===== src/rtl/fifo_bank_pkg.sv =====
// fifo_bank_pkg: shared state encoding and counter-width helpers for the FIFO bank sequencer
package fifo_bank_pkg;
  localparam int NUM_FIFO_DEF = 8;
  localparam int DEPTH_DEF = 8;
  localparam int WCNT_W = $clog2(NUM_FIFO_DEF * DEPTH_DEF);
  localparam int DCNT_W = $clog2(DEPTH_DEF + NUM_FIFO_DEF);
  typedef enum logic [1:0] {IDLE, FILL, DRAIN, DONE} state_t;
  function automatic int wcnt_w(input int n, input int d);
    return $clog2(n * d);
  endfunction
  function automatic int dcnt_w(input int n, input int d);
    return $clog2(d + n);
  endfunction
endpackage


===== src/rtl/fifo_bank_ctrl_rden_skew_gen.sv =====
// rden_skew_gen: diagonal read-enable window per FIFO, empty suppression and registered read-valid
module rden_skew_gen #(
  parameter int NUM_FIFO = 8,
  parameter int DEPTH = 8,
  parameter int DW = 4
) (
  input  logic                clk,
  input  logic                rst_n,
  input  logic                active,
  input  logic [DW-1:0]       dcnt,
  input  logic [NUM_FIFO-1:0] fifo_empty,
  output logic [NUM_FIFO-1:0] fifo_rden,
  output logic                rd_miss,
  output logic [NUM_FIFO-1:0] rd_valid
);
  logic [NUM_FIFO-1:0] in_win, rd_valid_q;
  for (genvar i = 0; i < NUM_FIFO; i++) begin : g_win
    assign in_win[i] = active && int'(dcnt) >= i && int'(dcnt) < i + DEPTH;
  end
  assign fifo_rden = in_win & ~fifo_empty;
  assign rd_miss = |(in_win & fifo_empty);
  assign rd_valid = rd_valid_q;
  always_ff @(posedge clk or negedge rst_n)
    if (!rst_n) rd_valid_q <= '0;
    else rd_valid_q <= fifo_rden;
endmodule


===== src/rtl/fifo_bank_ctrl.sv =====
// fifo_bank_ctrl: fills a FIFO bank from a row-major byte stream, then drains it with systolic skew
module fifo_bank_ctrl
  import fifo_bank_pkg::*;
#(
  parameter int NUM_FIFO = 8,
  parameter int DEPTH = 8,
  parameter int DATA_W = 8
) (
  input  logic                clk,
  input  logic                rst_n,
  input  logic                start,
  input  logic                in_valid,
  input  logic [DATA_W-1:0]   in_data,
  output logic                in_ready,
  output logic [NUM_FIFO-1:0] fifo_wren,
  output logic [DATA_W-1:0]   fifo_wdata,
  input  logic [NUM_FIFO-1:0] fifo_full,
  input  logic [NUM_FIFO-1:0] fifo_empty,
  output logic [NUM_FIFO-1:0] fifo_rden,
  output logic [NUM_FIFO-1:0] rd_valid,
  output logic                busy,
  output logic                done,
  output logic                err
);
  localparam int WW = wcnt_w(NUM_FIFO, DEPTH);
  localparam int DW = dcnt_w(NUM_FIFO, DEPTH);
  localparam int TW = $clog2(NUM_FIFO);
  state_t state_q, state_d;
  logic [WW-1:0] wcnt_q, wcnt_d;
  logic [DW-1:0] dcnt_q, dcnt_d;
  logic err_q, err_d, rd_miss, accept;
  logic [TW-1:0] tgt;
  assign tgt = TW'(32'(wcnt_q) / DEPTH);
  assign in_ready = state_q == FILL && !fifo_full[tgt];
  assign accept = in_valid && in_ready;
  assign fifo_wren = accept ? NUM_FIFO'(1) << tgt : '0;
  assign fifo_wdata = in_data;
  assign busy = state_q == FILL || state_q == DRAIN;
  assign done = state_q == DONE;
  assign err = err_q;
  rden_skew_gen #(.NUM_FIFO(NUM_FIFO), .DEPTH(DEPTH), .DW(DW)) u_skew (
    .clk(clk), .rst_n(rst_n), .active(state_q == DRAIN), .dcnt(dcnt_q),
    .fifo_empty(fifo_empty), .fifo_rden(fifo_rden), .rd_miss(rd_miss), .rd_valid(rd_valid)
  );
  always_comb begin
    state_d = state_q;
    wcnt_d = wcnt_q;
    dcnt_d = dcnt_q;
    err_d = err_q | rd_miss;
    case (state_q)
      IDLE: if (start) begin
        state_d = FILL;
        wcnt_d = '0;
        err_d = 1'b0;
      end
      FILL: if (accept) begin
        wcnt_d = wcnt_q + 1'b1;
        if (wcnt_q == WW'(NUM_FIFO * DEPTH - 1)) begin
          state_d = DRAIN;
          dcnt_d = '0;
        end
      end
      DRAIN: begin
        dcnt_d = dcnt_q + 1'b1;
        state_d = dcnt_q == DW'(DEPTH + NUM_FIFO - 2) ? DONE : DRAIN;
      end
      default: state_d = IDLE;
    endcase
  end
  always_ff @(posedge clk or negedge rst_n)
    if (!rst_n) begin
      state_q <= IDLE;
      wcnt_q <= '0;
      dcnt_q <= '0;
      err_q <= 1'b0;
    end else begin
      state_q <= state_d;
      wcnt_q <= wcnt_d;
      dcnt_q <= dcnt_d;
      err_q <= err_d;
    end
endmodule


===== config.mk =====
export PLATFORM = ihp-sg13g2
export DESIGN_NAME = fifo_bank_ctrl
export DESIGN_NICKNAME = d
export VERILOG_FILES = /design/src/rtl/fifo_bank_pkg.sv /design/src/rtl/fifo_bank_ctrl_rden_skew_gen.sv /design/src/rtl/fifo_bank_ctrl.sv
export SDC_FILE = /design/constraint.sdc
export NUM_CORES = 1
export LEC_CHECK = 0
export BUFFER_PORTS_ARGS = -buffer_cell sg13g2_buf_2
export CAP_MARGIN = 5
export CELL_PAD_IN_SITES_DETAIL_PLACEMENT = 1
export CELL_PAD_IN_SITES_GLOBAL_PLACEMENT = 1
export CORE_MARGIN = 25
export CORE_UTILIZATION = 40
export DETAILED_ROUTE_END_ITERATION = 16
export GPL_TIMING_DRIVEN = 0
export PLACE_DENSITY_LB_ADDON = 0.1
export SLEW_MARGIN = 5
export SYNTH_ARGS = -nofsm -noshare
export SYNTH_HDL_FRONTEND = slang
export SYNTH_SLANG_ARGS = --single-unit
export TNS_END_PERCENT = 1

===== constraint.sdc =====
create_clock -name clk -period 3.5 [get_ports clk]
set_clock_uncertainty 0.1 [all_clocks]
set_input_delay 0.35 -clock clk [delete_from_list [all_inputs] [get_ports clk]]
set_output_delay 0.35 -clock clk [all_outputs]
set_load 0.02 [all_outputs]

===== ihp-sg13g2_excerpts/config.mk =====
# Excerpt of ihp-sg13g2/config.mk
# A value set with ?= is a default, which the design's own settings replace.
export DONT_USE_CELLS += \
sg13g2_lgcp_1 \
sg13g2_sighold \
sg13g2_slgcp_1 \
sg13g2_dfrbp_2
export IO_PLACER_V ?= Metal2
export IO_PLACER_H ?= Metal3
export MIN_ROUTING_LAYER    ?= Metal2
export MAX_ROUTING_LAYER    ?= Metal5

===== ihp-sg13g2_excerpts/tech.lef =====
# Excerpt of ihp-sg13g2/lef/sg13g2_tech.lef
LAYER Metal2
  TYPE ROUTING ;
  DIRECTION VERTICAL ;
  PITCH 0.48 ;
  WIDTH 0.20 ;
END Metal2
LAYER Metal3
  TYPE ROUTING ;
  DIRECTION HORIZONTAL ;
  PITCH 0.42 ;
  WIDTH 0.20 ;
END Metal3
LAYER Metal4
  TYPE ROUTING ;
  DIRECTION VERTICAL ;
  PITCH 0.48 ;
  WIDTH 0.20 ;
END Metal4
LAYER Metal5
  TYPE ROUTING ;
  DIRECTION HORIZONTAL ;
  PITCH 0.42 ;
  WIDTH 0.20 ;
END Metal5
# Excerpt of ihp-sg13g2/lef/sg13g2_stdcell.lef
SITE CoreSite
  CLASS CORE ;
  SIZE 0.48 BY 3.78 ;
END CoreSite

===== ihp-sg13g2_excerpts/setRC.tcl =====
# Excerpt of ihp-sg13g2/setRC.tcl
# Resistance in kohm and capacitance in pF, per um of wire. Final timing uses extracted values instead.
set_layer_rc -layer Metal2 -resistance 2.53519E-03 -capacitance 1.69121E-04
set_layer_rc -layer Metal3 -resistance 1.54329E-03 -capacitance 1.82832E-04
set_layer_rc -layer Metal4 -resistance 6.31424E-04 -capacitance 1.66454E-04
set_layer_rc -layer Metal5 -resistance 6.84051E-04 -capacitance 8.57431E-05
set_wire_rc -signal -resistance 2.07259E-03 -capacitance 1.73072E-04
set_wire_rc -clock -resistance 2.48603E-03 -capacitance 1.44812E-04

===== ihp-sg13g2_excerpts/cells.lib =====
/* Parts of the Liberty data used for synthesis and timing (excerpt, values as in the source). It
   holds, for a selection of cell families, the type with the most total area after synthesis of the
   first run. It also covers part of the worst setup path after layout of the first run. Some of
   that path's arcs have their delay table, in full. The other tables are samples, cut to their
   first index points. Other cells, attributes and tables are omitted. */
/* ihp-sg13g2/lib/sg13g2_stdcell_typ_1p20V_25C.lib */
library (sg13g2_stdcell_typ_1p20V_25C) {
  delay_model : table_lookup;
  capacitive_load_unit (1,pf);
  leakage_power_unit : "1pW";
  time_unit : "1ns";
  voltage_unit : "1V";
  nom_temperature : 25;
  nom_voltage : 1.2;
  operating_conditions (sg13g2_stdcell_typ_1p20V_25C) {
    process : 1;
    temperature : 25;
    voltage : 1.2;
  }
  power_lut_template (POWER_7x7ds1) {
    variable_1 : input_transition_time;
    variable_2 : total_output_net_capacitance;
  }
  lu_table_template (TIMING_DELAY_7x7ds1) {
    variable_1 : input_net_transition;
    variable_2 : total_output_net_capacitance;
  }
  power_lut_template (passive_POWER_7x1ds1) {
    variable_1 : input_transition_time;
  }
  cell (sg13g2_buf_16) {
    area : 45.36;
    pin (X) {
      direction : "output";
      function : "A";
      timing () {
        related_pin : "A";
        timing_sense : positive_unate;
        timing_type : combinational;
        cell_rise (TIMING_DELAY_7x7ds1) {
          index_1 ("0.0186, 0.0966, 0.174, 0.3294, 0.6408, 1.263, 2.5074");
          index_2 ("0.001, 0.3744, 0.624, 1.0368, 1.728, 2.88, 4.8");
          values ( \
            "0.0559696, 0.129942, 0.174003, 0.246122, 0.366899, 0.567565, 0.901839", \
            "0.09361, 0.168776, 0.212744, 0.284899, 0.405533, 0.606663, 0.940961", \
            "0.118026, 0.195208, 0.238981, 0.311206, 0.431669, 0.632459, 0.966917", \
            "0.153532, 0.234971, 0.278392, 0.350112, 0.470125, 0.670778, 1.00496", \
            "0.20233, 0.294003, 0.336776, 0.408536, 0.527923, 0.72739, 1.06152", \
            "0.267844, 0.375442, 0.419163, 0.490642, 0.60992, 0.808407, 1.14129", \
            "0.357741, 0.487835, 0.534002, 0.609052, 0.728364, 0.926306, 1.25873" \
          );
        }
      }
    }
    pin (A) {
      direction : "input";
      capacitance : 0.0170499;
    }
  }
  cell (sg13g2_dfrbpq_1) {
    area : 48.9888;
    cell_leakage_power : 510.516;
    pin (Q) {
      direction : "output";
      function : "IQ";
    }
    pin (CLK) {
      direction : "input";
      capacitance : 0.00276968;
      internal_power () {
        rise_power (passive_POWER_7x1ds1) {
          index_1 ("0.0186, 0.0966, 0.174");
          values ( \
            "0.0110468, 0.0106605, 0.0106869" \
          );
        }
      }
    }
    pin (D) {
      direction : "input";
      capacitance : 0.00141962;
    }
    pin (RESET_B) {
      direction : "input";
      capacitance : 0.00508666;
    }
    ff (IQ,IQN) {
      clear : "RESET_B'";
      clocked_on : "CLK";
      next_state : "D";
    }
  }
  cell (sg13g2_nor3_1) {
    area : 9.072;
    cell_leakage_power : 95.0841;
    pin (Y) {
      direction : "output";
      function : "!(A+B+C)";
      internal_power () {
        related_pin : "C";
        rise_power (POWER_7x7ds1) {
          index_1 ("0.0186, 0.0966, 0.174");
          index_2 ("0.001, 0.0234, 0.039");
          values ( \
            "0.00333837, 0.00370559, 0.00369836", \
            "0.00318666, 0.00346449, 0.00348144", \
            "0.00331901, 0.00340182, 0.00341942" \
          );
        }
      }
    }
    pin (A) {
      direction : "input";
      capacitance : 0.00301098;
    }
    pin (B) {
      direction : "input";
      capacitance : 0.00302226;
    }
    pin (C) {
      direction : "input";
      capacitance : 0.00289876;
    }
  }
  cell (sg13g2_or2_2) {
    area : 10.8864;
    pin (X) {
      direction : "output";
      function : "(A+B)";
      timing () {
        related_pin : "A";
        timing_sense : positive_unate;
        timing_type : combinational;
        cell_fall (TIMING_DELAY_7x7ds1) {
          index_1 ("0.0186, 0.0966, 0.174, 0.3294, 0.6408, 1.263, 2.5074");
          index_2 ("0.001, 0.0468, 0.078, 0.1296, 0.216, 0.36, 0.6");
          values ( \
            "0.120569, 0.199018, 0.236608, 0.295678, 0.392412, 0.552065, 0.817967", \
            "0.151225, 0.230196, 0.268125, 0.327146, 0.423749, 0.583564, 0.849459", \
            "0.174911, 0.254961, 0.293035, 0.352274, 0.448916, 0.608921, 0.875103", \
            "0.212216, 0.295897, 0.334406, 0.393909, 0.490658, 0.650561, 0.916336", \
            "0.266902, 0.357146, 0.396738, 0.457039, 0.553795, 0.713829, 0.97956", \
            "0.340435, 0.4432, 0.485506, 0.547161, 0.643461, 0.802925, 1.06844", \
            "0.437949, 0.558947, 0.605648, 0.670843, 0.770231, 0.931074, 1.19526" \
          );
        }
      }
    }
    pin (A) {
      direction : "input";
      capacitance : 0.00245609;
    }
    pin (B) {
      direction : "input";
      capacitance : 0.00228363;
    }
  }
  cell (sg13g2_xnor2_1) {
    area : 14.5152;
    cell_leakage_power : 194.767;
    pin (Y) {
      direction : "output";
      function : "!(A^B)";
    }
    pin (A) {
      direction : "input";
      capacitance : 0.00562179;
    }
    pin (B) {
      direction : "input";
      capacitance : 0.00508831;
    }
  }
}

== Use of the excerpt's cells after synthesis of the first run ==
Instances and area
  dfrbpq_1: count 21, total area 1028.8 µm²
  nor3_1: count 17, total area 154.2 µm²
  xnor2_1: count 10, total area 145.2 µm²
  buf_16: count 1, total area 45.4 µm²
  or2_2: count 1, total area 10.9 µm²
  types not in the excerpt (23): count 110, total area 1043.2 µm²
  total: count 160, total area 2427.6 µm²

== Worst setup path after layout of the first run, arc by arc ==
Extracted parasitics: loads include the wires, and delays are computed at the effective capacitance, not at the whole load.
Start of the path
  path type: reg2out
  clock arrival at the launching flip-flop: 0.1920 ns
Arcs
  dfrbpq_1: pins CLK->Q, edges rise->rise, wire delay to the input 0.0000 ns, slew at the input 0.0428 ns, fanout 1, load capacitance 0.0183 pF, cell delay 0.2184 ns
  buf_16: pins A->X, edges rise->rise, wire delay to the input 0.0001 ns, slew at the input 0.0820 ns, fanout 2, load capacitance 0.0075 pF, cell delay 0.0879 ns
  buf_1: pins A->X, edges rise->rise, wire delay to the input 0.0001 ns, slew at the input 0.0190 ns, fanout 8, load capacitance 0.0501 pF, cell delay 0.1894 ns
  mux4_1: pins S0->X, edges rise->fall, wire delay to the input 0.0010 ns, slew at the input 0.2086 ns, fanout 2, load capacitance 0.0065 pF, cell delay 0.2879 ns
  mux2_2: pins A1->X, edges fall->fall, wire delay to the input 0.0000 ns, slew at the input 0.0501 ns, fanout 4, load capacitance 0.0205 pF, cell delay 0.1681 ns
  or2_2: pins A->X, edges fall->fall, wire delay to the input 0.0002 ns, slew at the input 0.0616 ns, fanout 2, load capacitance 0.0150 pF, cell delay 0.1614 ns
  buf_8: pins A->X, edges fall->fall, wire delay to the input 0.0002 ns, slew at the input 0.0505 ns, fanout 3, load capacitance 0.0111 pF, cell delay 0.0818 ns
  buf_1: pins A->X, edges fall->fall, wire delay to the input 0.0001 ns, slew at the input 0.0209 ns, fanout 8, load capacitance 0.0382 pF, cell delay 0.1416 ns
  nor4_1: pins D->Y, edges fall->rise, wire delay to the input 0.0006 ns, slew at the input 0.1231 ns, fanout 1, load capacitance 0.0035 pF, cell delay 0.1331 ns
  buf_2: pins A->X, edges rise->rise, wire delay to the input 0.0000 ns, slew at the input 0.1309 ns, fanout 1, load capacitance 0.0232 pF, cell delay 0.1389 ns
At the end point
  data arrival time: 1.8033 ns
  data required time: 3.0500 ns
  setup slack: 1.2467 ns

==> flow_summary.yaml, run 1 <==
clock_tree:
  cts_tree: "done"
  cts.clk_slew.worst_paths_ns: 0.05
  cts_max_level: 2
  clk_latency_ns: 0.19
  cts.sinks: 21
  postCtsResizedCells: 0
  holdBufCountCts: 0
  cts_buffer_depth: 2
  cts_root_buf: "buf_4"
  numCtsBuffers: 5
  postCtsSetupRepairBufs: 0
synthesis:
  synth-seq-cells: 21
  syn-cell-area_sq_mm: 0.00243
  syn-num-nets: 188
  synthXorXnorAreaFrac: 0.0658
  avgSynthCellArea_sq_um: 15.2
  netlist.top_cell.by_area: "dfrbpq_1"
  yosysTopAreaCellShare: 0.424
  syn_inst: 160
  synth.most_common_cell: "dfrbpq_1"
  synth_top_cells_by_count: "dfrbpq_1 (21), nor2_1 (18), nor3_1 (17), nand2_1 (15), buf_1 (13)"
  synth.distinct_cells: 28
  synth_comb_area_leader: "simple AND/OR/NAND/NOR gates"
  synth-simple-area-share: 0.260
  synthTopCellsByArea: "dfrbpq_1 (42%), nor3_1 (6.4%), xnor2_1 (6.0%)"
  yosysWarnings: 1
  seq_area_frac_synth: 0.424
  synth-compound-area-share: 0.122
  ys.flop_type: "dfrbpq_1"
  synthMuxAreaShare: 0.0396
global_routing:
  antenna_found_initial: 0
  grt_pass1_vias: 1449
  grt_overflow_total: 0
  track_usage: 0.0571
  grt_max_degree: 9
  grt_pass1_wl_um: 9890
floorplan:
  die_w_um: 128
  tapCellCount: 0
  coreArea_sq_mm: 0.00584
  start_util: 0.416
  io_pins: 64
  die_h_um: 128
  rows: 20
  die-area_sq_mm: 0.0164
power_and_ir_drop:
  power_leakage_uw: 0.166
  p_int_uw: 462
  comb_power_share: 0.204
  p_clk_frac: 0.190
  power.share.sequential: 0.606
  peakVddDrop_mv: 1.02
  sw_frac_of_total: 0.219
  p_switching_uw: 130
  powerDensity_mw_per_mm2: 192
  fin_total_pwr_uw: 592
finish:
  multi_input_area_sq_mm: 0.00118
  n_fill_cell: 430
  area_growth_pct: 26.9
  ff_latch_area_sq_mm: 0.00103
  antenna_cells: 0
  drive_above_1_share: 0.284
  layout.nets: 259
worst_setup_path:
  crit_family: "buffers and inverters"
  slowest_stage: "mux4_1"
  cpMostUsedCell: "buf_1"
  path_cells: "buf_16 > buf_1 > mux4_1 > mux2_2 > or2_2 > buf_8 > buf_1 > nor4_1 > buf_2"
  cp_num_buf_inv: 5
  cp-end-kind: "primary output"
  critPathMaxStageDelay_ns: 0.29
  required_ns: 3.05
  critPathKind: "reg -> out"
  arrival_ns: 1.80
  crit_fanout: 8
  crit_path_start_kind: "register"
placement:
  hpwl_um: 5520
  io_buffers: 55
  gp_congestion: 0.645
timing:
  fin_hold_ws_ns: 0.194
  setup_viol: 0
  hold_viol_final: 0
  fin_crit_sh: 0.644
  rsz0062_at_grt: "no"
  max_freq_mhz: 444
  slew_viol_final: 0
  drv_fanout: 0
  period_needed_ns: 2.25
  slew_headroom: 0.895
  worstMarginPinSlew_ns: 0.263
  setup_tns_ns: 0
routing:
  drtPass1Iterations: 4
  viasPerCell: 5.53
  wl_um: 6560
  antenna_left: 0
  dr.first_iter.drc_count: 72
  wire_per_inst_um: 28.3
  num_vias: 1283
  drc: 0
run_status:
  outcome: "finished clean"
min_path:
  min_path_type: "in -> reg"
flow_run:
  drv_cap: 0
[cell type report]
| class | count | share of cell area |
|---|---|---|
| Buffer | 16 | 0.0577 |
| Clock buffer | 5 | 0.0236 |
| Clock inverter | 3 | 0.00530 |
| Inverter | 7 | 0.0124 |
| Multi-Input combinational cell | 116 | 0.384 |
| Sequential cell | 21 | 0.334 |
| Timing Repair Buffer | 64 | 0.183 |
[power groups by stage]
stage	Sequential, uW	Combinational (uW)	Clock [uW]
4_1_cts	359	122	118
6_report	359	121	112
2_1_floorplan	359	81.6	0
3_5_place_dp	363	122	0
3_3_place_gp	361	113	0
5_1_grt	361	133	128
[path summary, 6_finish.rpt]
path	startpoint	end	slack, ns	cells past startpoint
min in group asynchronous	rst_n	wcnt_q[5]$_DFFE_PN0P_	0.45	2
setup / recovery	wcnt_q[4]$_DFFE_PN0P_	fifo_wren[0]	1.25	9
setup reg to reg	wcnt_q[4]$_DFFE_PN0P_	wcnt_q[1]$_DFFE_PN0P_	1.71	9
max in group asynchronous	rst_n	u_skew.rd_valid[1]$_DFF_PN0_	2.54	3
hold reg to reg	wcnt_q[0]$_DFFE_PN0P_	wcnt_q[0]$_DFFE_PN0P_	0.24	1
hold / removal	fifo_empty[6]	u_skew.rd_valid[6]$_DFF_PN0_	0.19	2
[per-stage QoR]
stage	utilization	instance area, sq um	std cells	setup WS, ns
after floorplan	-	2430	160	1.83
final	0.527	3080	232	1.25
after detailed placement	0.512	2990	224	1.45
after global placement	0.501	2930	215	1.79
after global routing	0.527	3080	232	1.13
after CTS	0.527	3080	232	1.23
[sequential cells by signal (all words and copies together) (netlist names)]
register / count
u_skew.rd_valid: 8
dcnt_q: 4
state_q: 2
err: 1
wcnt_q: 6
[worst reg2reg max path, stage delays in order (launching register included)]
cell	delay, ns
dfrbpq_1	0.22
buf_16	0.09
buf_1	0.19
mux4_1	0.29
mux2_2	0.17
or2_2	0.16
buf_8	0.08
buf_1	0.14
nor3_1	0.13
a21o_1	0.11
[logic make-up after synthesis]
family / count (synthesis)
and+or+nand+nor: 73
DFF: 21
buffers and inverters: 23
xor gates and xnor gates: 11
muxes: 3
AOI/OAI and AO/OA: 29
[cell usage in the layout (no fill, tap or decap), types with 6 or more instances in the layout]
cell      instances
dfrbpq_1         21
nand2_1          15
buf_2            55
a21o_1            6
inv_1            10
nor2_1           18
buf_1            22
nand2b_1          6
nor3_1           17
o21ai_1          12
a21oi_1           7
buf_4             6
xnor2_1          10
[per-layer routing]
metal,up-vias,GRT usage,wire [um]
Metal1,695,-,-
Metal2,580,0.135,3280
Metal3,8,0.0975,3230
Metal4,0,0,41
Metal5,-,0,0
Power figures use the tool's default switching activity.
==> run 2: changes to the inputs <==
--- a/config.mk
+++ b/config.mk
@@ -5,12 +5,13 @@
 export SDC_FILE = /design/constraint.sdc
 export NUM_CORES = 1
 export LEC_CHECK = 0
+export ABC_AREA = 1
 export BUFFER_PORTS_ARGS = -buffer_cell sg13g2_buf_2
 export CAP_MARGIN = 5
 export CELL_PAD_IN_SITES_DETAIL_PLACEMENT = 1
 export CELL_PAD_IN_SITES_GLOBAL_PLACEMENT = 1
 export CORE_MARGIN = 25
-export CORE_UTILIZATION = 40
+export CORE_UTILIZATION = 35
 export DETAILED_ROUTE_END_ITERATION = 16
 export GPL_TIMING_DRIVEN = 0
 export PLACE_DENSITY_LB_ADDON = 0.1
==> constraint.sdc (replaced) <==
create_clock -name clk -period 2.1 [get_ports clk]
set_clock_uncertainty 0.1 [all_clocks]
set_input_delay 0.21 -clock clk [delete_from_list [all_inputs] [get_ports clk]]
set_output_delay 0.21 -clock clk [all_outputs]
set_load 0.02 [all_outputs]
==> run 2 against run 1 <==
Effect of this change:
- via count grew 1.9%
- power up 100%
- clock-buffer cell count stayed put
- critical path depth is 1 higher
- area after synthesis is 4.2% lower
- die area rose by 5.7%
- clock power grew 71%
- cell area fell by 4.5%
- sequential cell count stayed put
- sequential power rose by 84%
- worst hold slack worse by 0.15 ns
- global-route usage fell by 0.32 points
==> flow_summary.yaml, run 2 <==
run_status:
  outcome: "finished clean"
timing:
  worstMarginPinSlew_ns: 0.270
  hold_viol_final: 0
  max_freq_mhz: 559
  slew_viol_final: 0
  fin_crit_sh: 0.853
  fin_hold_ws_ns: 0.0428
  drv_fanout: 0
  setup_tns_ns: 0
  period_needed_ns: 1.79
  setup_slack_ns: 0.310
  slew_headroom: 0.892
  setup_viol: 0
  rsz0062_at_grt: "no"
worst_setup_path:
  critPathKind: "reg -> out"
  cp_num_buf_inv: 2
  slowest_stage: "dfrbpq_1"
  cp-end-kind: "primary output"
  critPathMaxStageDelay_ns: 0.28
  rrSetupSlack_ns: 0.65
  crit_fanout: 8
  required_ns: 1.79
  cpMostUsedCell: "nand2_2"
  crit_path_start_kind: "register"
  path_cells: "nor2_2 > nand2_2 > nor2b_2 > nand2_2 > a21oi_2 > nand2_2 > buf_1 > nor2_1 > and2_1 > buf_2"
  crit_family: "simple AND/OR/NAND/NOR gates"
  arrival_ns: 1.48
synthesis:
  syn-num-nets: 204
  ys.flop_type: "dfrbpq_1"
  synth.distinct_cells: 23
  synthTopCellsByArea: "dfrbpq_1 (44%), nand2_1 (9.4%), nand3_1 (5.9%)"
  seq_area_frac_synth: 0.442
  yosysTopAreaCellShare: 0.442
  synth-seq-cells: 21
  synth.most_common_cell: "nand2_1"
  syn_inst: 176
  netlist.top_cell.by_area: "dfrbpq_1"
  syn-cell-area_sq_mm: 0.00233
  yosysWarnings: 1
  synth_top_cells_by_count: "nand2_1 (30), dfrbpq_1 (21), nor2_1 (16), inv_1 (15), nand3_1 (15)"
  avgSynthCellArea_sq_um: 13.2
clock_tree:
  cts.clk_slew.worst_paths_ns: 0.04
  cts_root_buf: "buf_4"
  cts.sinks: 21
  cts_max_level: 2
  postCtsResizedCells: 0
  clk_latency_ns: 0.19
  cts_buffer_depth: 2
  numCtsBuffers: 5
  cts_tree: "done"
  postCtsSetupRepairBufs: 0
  holdBufCountCts: 0
finish:
  final_common_cell: "buf_2"
  area_growth_pct: 26.5
  drive_above_1_share: 0.346
  layout_common_cells: "buf_2 (55), nand2_1 (30), dfrbpq_1 (21)"
  largest_reg_flops: 8
  n_fill_cell: 493
  layout.nets: 270
  antenna_cells: 0
routing:
  wire_per_inst_um: 27.3
  drtPass1Iterations: 4
  wl_um: 6650
  num_vias: 1307
  drc: 0
  antenna_left: 0
  dr.first_iter.drc_count: 61
  viasPerCell: 5.38
flow_run:
  drv_cap: 0
floorplan:
  io_pins: 64
  tapCellCount: 0
  die_h_um: 132
  die_w_um: 132
  die-area_sq_mm: 0.0173
  coreArea_sq_mm: 0.00640
  start_util: 0.363
  rows: 21
global_routing:
  grt_pass1_wl_um: 10200
  grt_pass1_vias: 1480
  track_usage: 0.0539
  antenna_found_initial: 0
  grt_max_degree: 9
  grt_overflow_total: 0
power_and_ir_drop:
  power_leakage_uw: 0.205
  peakVddDrop_mv: 1.55
  powerDensity_mw_per_mm2: 407
placement:
  hpwl_um: 5690
  io_buffers: 55
  place_ws_ns: 0.499
  gp_congestion: 0.592
min_path:
  min_path_type: "in -> reg"
==> run 2: cell count changes after synthesis, moves of 7 or more <==
cell,change
nand2_2,+8
xnor2_1,-10
o21ai_1,-7
nand3_1,+15
nand2_1,+15
inv_1,+8
==> run 2: report_power, final <==
part,switching [uW],internal (uW)
sequential,52.1,608
combinational,214,132
clock,99.3,92.2
total,366,832
==> run 2: layer usage <==
layer   part of all wire  up-vias  routed length (um)  GRT usage
Metal1                 -      710                   -          -
Metal2              0.55      593                3680      0.139
Metal3              0.44        4                2940     0.0830
Metal4            0.0039        0                  26          0
Metal5                 0        -                   0          0
==> run 2: cell type report <==
class                           instances  area, sq um  area share
Multi-Input combinational cell        124         1090       0.371
Sequential cell                        21         1030       0.350
Timing Repair Buffer                   59          528       0.179
Inverter                               23          147      0.0499
Clock buffer                            5         72.6      0.0247
Buffer                                  8         58.1      0.0197
Clock inverter                          3         16.3     0.00555
==> run 2: through the flow <==
stage | utilization | cell area (sq um) | power (uW) | instances
final | 0.460 | 2940 | 1200 | 243
after global placement | 0.441 | 2830 | 992 | 231
after global routing | 0.460 | 2940 | 1280 | 243
after floorplan | - | 2330 | 892 | 176
after CTS | 0.460 | 2940 | 1210 | 243
after detailed placement | 0.446 | 2850 | 1020 | 235
==> run 2: cell families (layout without fill, tap and decap cells) <==
family	after synthesis	count (layout)	synth area share
simple gates	105	105	0.390
compound gates	19	19	0.0795
buf+inv	31	98	0.0881
flops	21	21	0.442
==> run 2: path summary, 6_finish.rpt <==
check / cells past startpoint / to / startpoint
setup / recovery: 10 / fifo_wren[5] / wcnt_q[4]$_DFFE_PN0P_
hold / removal: 2 / u_skew.rd_valid[5]$_DFF_PN0_ / fifo_empty[5]
setup reg to reg: 10 / wcnt_q[2]$_DFFE_PN0P_ / wcnt_q[4]$_DFFE_PN0P_
hold reg to reg: 2 / wcnt_q[2]$_DFFE_PN0P_ / wcnt_q[2]$_DFFE_PN0P_
max in group asynchronous: 3 / u_skew.rd_valid[0]$_DFF_PN0_ / rst_n
min in group asynchronous: 2 / wcnt_q[1]$_DFFE_PN0P_ / rst_n
==> run 3: changes to the inputs <==
--- a/config.mk
+++ b/config.mk
@@ -15,6 +15,7 @@
 export DETAILED_ROUTE_END_ITERATION = 16
 export GPL_TIMING_DRIVEN = 0
 export PLACE_DENSITY_LB_ADDON = 0.1
+export REMOVE_ABC_BUFFERS = 1
 export SLEW_MARGIN = 5
 export SYNTH_ARGS = -nofsm -noshare
 export SYNTH_HDL_FRONTEND = slang
==> run 3 against run 2 <==
Effect of this change:
- worst setup slack lost 0.0019 ns
- highest routed layer unchanged
- cell area shrank 4.4%
- power shrank 1.3%
- clock-buffer cell count is the same
- non-clock buffer count shrank 16
- final cell count shrank 6.6%
- global-route usage shrank 0.53 points
==> flow_summary.yaml, run 3 (synthesis gave the netlist of run 2 again) <==
power_and_ir_drop:
  fin_total_pwr_uw: 1180
  power.share.sequential: 0.558
  peakVddDrop_mv: 1.92
  p_int_uw: 826
  power_leakage_uw: 0.212
  powerDensity_mw_per_mm2: 421
  p_switching_uw: 356
  comb_power_share: 0.283
  sw_frac_of_total: 0.301
  p_clk_frac: 0.158
timing:
  slew_headroom: 0.880
  slew_viol_final: 0
  rsz0062_at_grt: "no"
  hold_viol_final: 0
  setup_viol: 0
  setup_tns_ns: 0
  max_freq_mhz: 558
  drv_fanout: 0
  setup_slack_ns: 0.308
  period_needed_ns: 1.79
  fin_crit_sh: 0.854
  worstMarginPinSlew_ns: 0.300
global_routing:
  grt_pass1_wl_um: 9320
  antenna_found_initial: 0
  grt_overflow_total: 0
  grt_max_degree: 9
  grt_pass1_vias: 1420
  track_usage: 0.0486
worst_setup_path:
  r2r-end: "wcnt_q[1]$_DFFE_PN0P_"
  crit_path_start_kind: "register"
  reg2reg_from: "wcnt_q[4]$_DFFE_PN0P_"
  critPathKind: "reg -> out"
  cp-end-kind: "primary output"
  arrival_ns: 1.48
  rrSetupSlack_ns: 0.64
  r2r_cells: 10
  required_ns: 1.79
  crit_fanout: 8
finish:
  final_common_cell: "buf_2"
  antenna_cells: 0
  ff_latch_area_sq_mm: 0.00103
  drive_above_1_share: 0.335
  layout.nets: 254
  area_growth_pct: 20.9
  finish.utilization: 0.439
  largest_reg_flops: 8
  layout.cells.non_filler: 227
  layout_common_cells: "buf_2 (47), nand2_1 (30), dfrbpq_1 (21)"
  n_fill_cell: 494
  multi_input_area_sq_mm: 0.00109
routing:
  antenna_left: 0
  drtPass1Iterations: 4
  num_vias: 1279
  dr.first_iter.drc_count: 68
  wire_per_inst_um: 26.3
  drc: 0
  wl_um: 5980
  viasPerCell: 5.63
clock_tree:
  postCtsSetupRepairBufs: 0
  numCtsBuffers: 5
  cts_root_buf: "buf_4"
  holdBufCountCts: 0
  cts_tree: "done"
  postCtsResizedCells: 0
  cts_buffer_depth: 2
  clk_latency_ns: 0.19
  cts.clk_slew.worst_paths_ns: 0.04
  cts.sinks: 21
  cts_max_level: 2
placement:
  placedCellCount: 219
  gp_congestion: 0.541
  hpwl_um: 5090
  place_ws_ns: 0.506
  io_buffers: 47
floorplan:
  start_util: 0.363
  die-area_sq_mm: 0.0173
  io_pins: 64
  rows: 21
  die_h_um: 132
  coreArea_sq_mm: 0.00640
  tapCellCount: 0
  die_w_um: 132
min_path:
  min_path_type: "in -> reg"
  hold_end: "u_skew.rd_valid[1]$_DFF_PN0_"
  hold_start: "fifo_empty[1]"
  min_delay_path_depth: 2
run_status:
  outcome: "finished clean"
flow_run:
  drv_cap: 0
[run 3: worst max-delay path by stage]
| stage | startpoint | end | slack (ns) | cells after the start |
|---|---|---|---|---|
| 4_1_cts | wcnt_q[4]$_DFFE_PN0P_ | fifo_wren[4] | 0.29 | 10 |
| 3_5_place_dp | wcnt_q[4]$_DFFE_PN0P_ | fifo_wren[4] | 0.51 | 10 |
| 6_report | wcnt_q[4]$_DFFE_PN0P_ | fifo_wren[5] | 0.31 | 10 |
| 5_1_grt | wcnt_q[4]$_DFFE_PN0P_ | fifo_wren[4] | 0.14 | 10 |
| 3_3_place_gp | wcnt_q[4]$_DFFE_PN0P_ | fifo_wren[1] | 0.65 | 9 |
| 2_1_floorplan | wcnt_q[4]$_DFFE_PN0P_ | fifo_wren[2] | 0.73 | 7 |
[run 3: layer usage]
metal | vias up | track usage | routed length, um
Metal1 | 675 | - | -
Metal5 | - | 0 | 0
Metal4 | 0 | 0 | 25
Metal2 | 596 | 0.128 | 3360
Metal3 | 8 | 0.0730 | 2600
[run 3: final cells by class]
type	count	area share
repair buffers	51	0.162
flip-flops and latches	21	0.366
multi-input cells	124	0.388
clock buffers	5	0.0258
inverters	23	0.0523
clock inverters	3	0.00581
[run 3: power by group through the flow]
| stage | clock network, uW | logic, uW | registers, uW |
|---|---|---|---|
| floorplan | 0 | 229 | 655 |
| global placement | 0 | 315 | 665 |
| detailed placement | 0 | 339 | 668 |
| CTS | 195 | 340 | 661 |
| global route | 212 | 378 | 668 |
| finish | 187 | 335 | 660 |
[run 3: worst max-delay path, stage by stage (launching register included)]
cell and delay [ns]:
dfrbpq_1 0.29, nor2_2 0.10, nand2_2 0.04, nor2b_2 0.12
nand2_2 0.07, a21oi_2 0.10, nand2_2 0.09, buf_1 0.16
nor2_1 0.12, and2_1 0.11, buf_2 0.10
[run 3: stage by stage]
stage | hold WS [ns] | instance area (sq um)
2_1_floorplan | 0.186 | 2270
3_3_place_gp | 0.202 | 2690
3_5_place_dp | 0.212 | 2720
4_1_cts | 0.0401 | 2810
5_1_grt | 0.0361 | 2810
6_report | 0.0474 | 2810
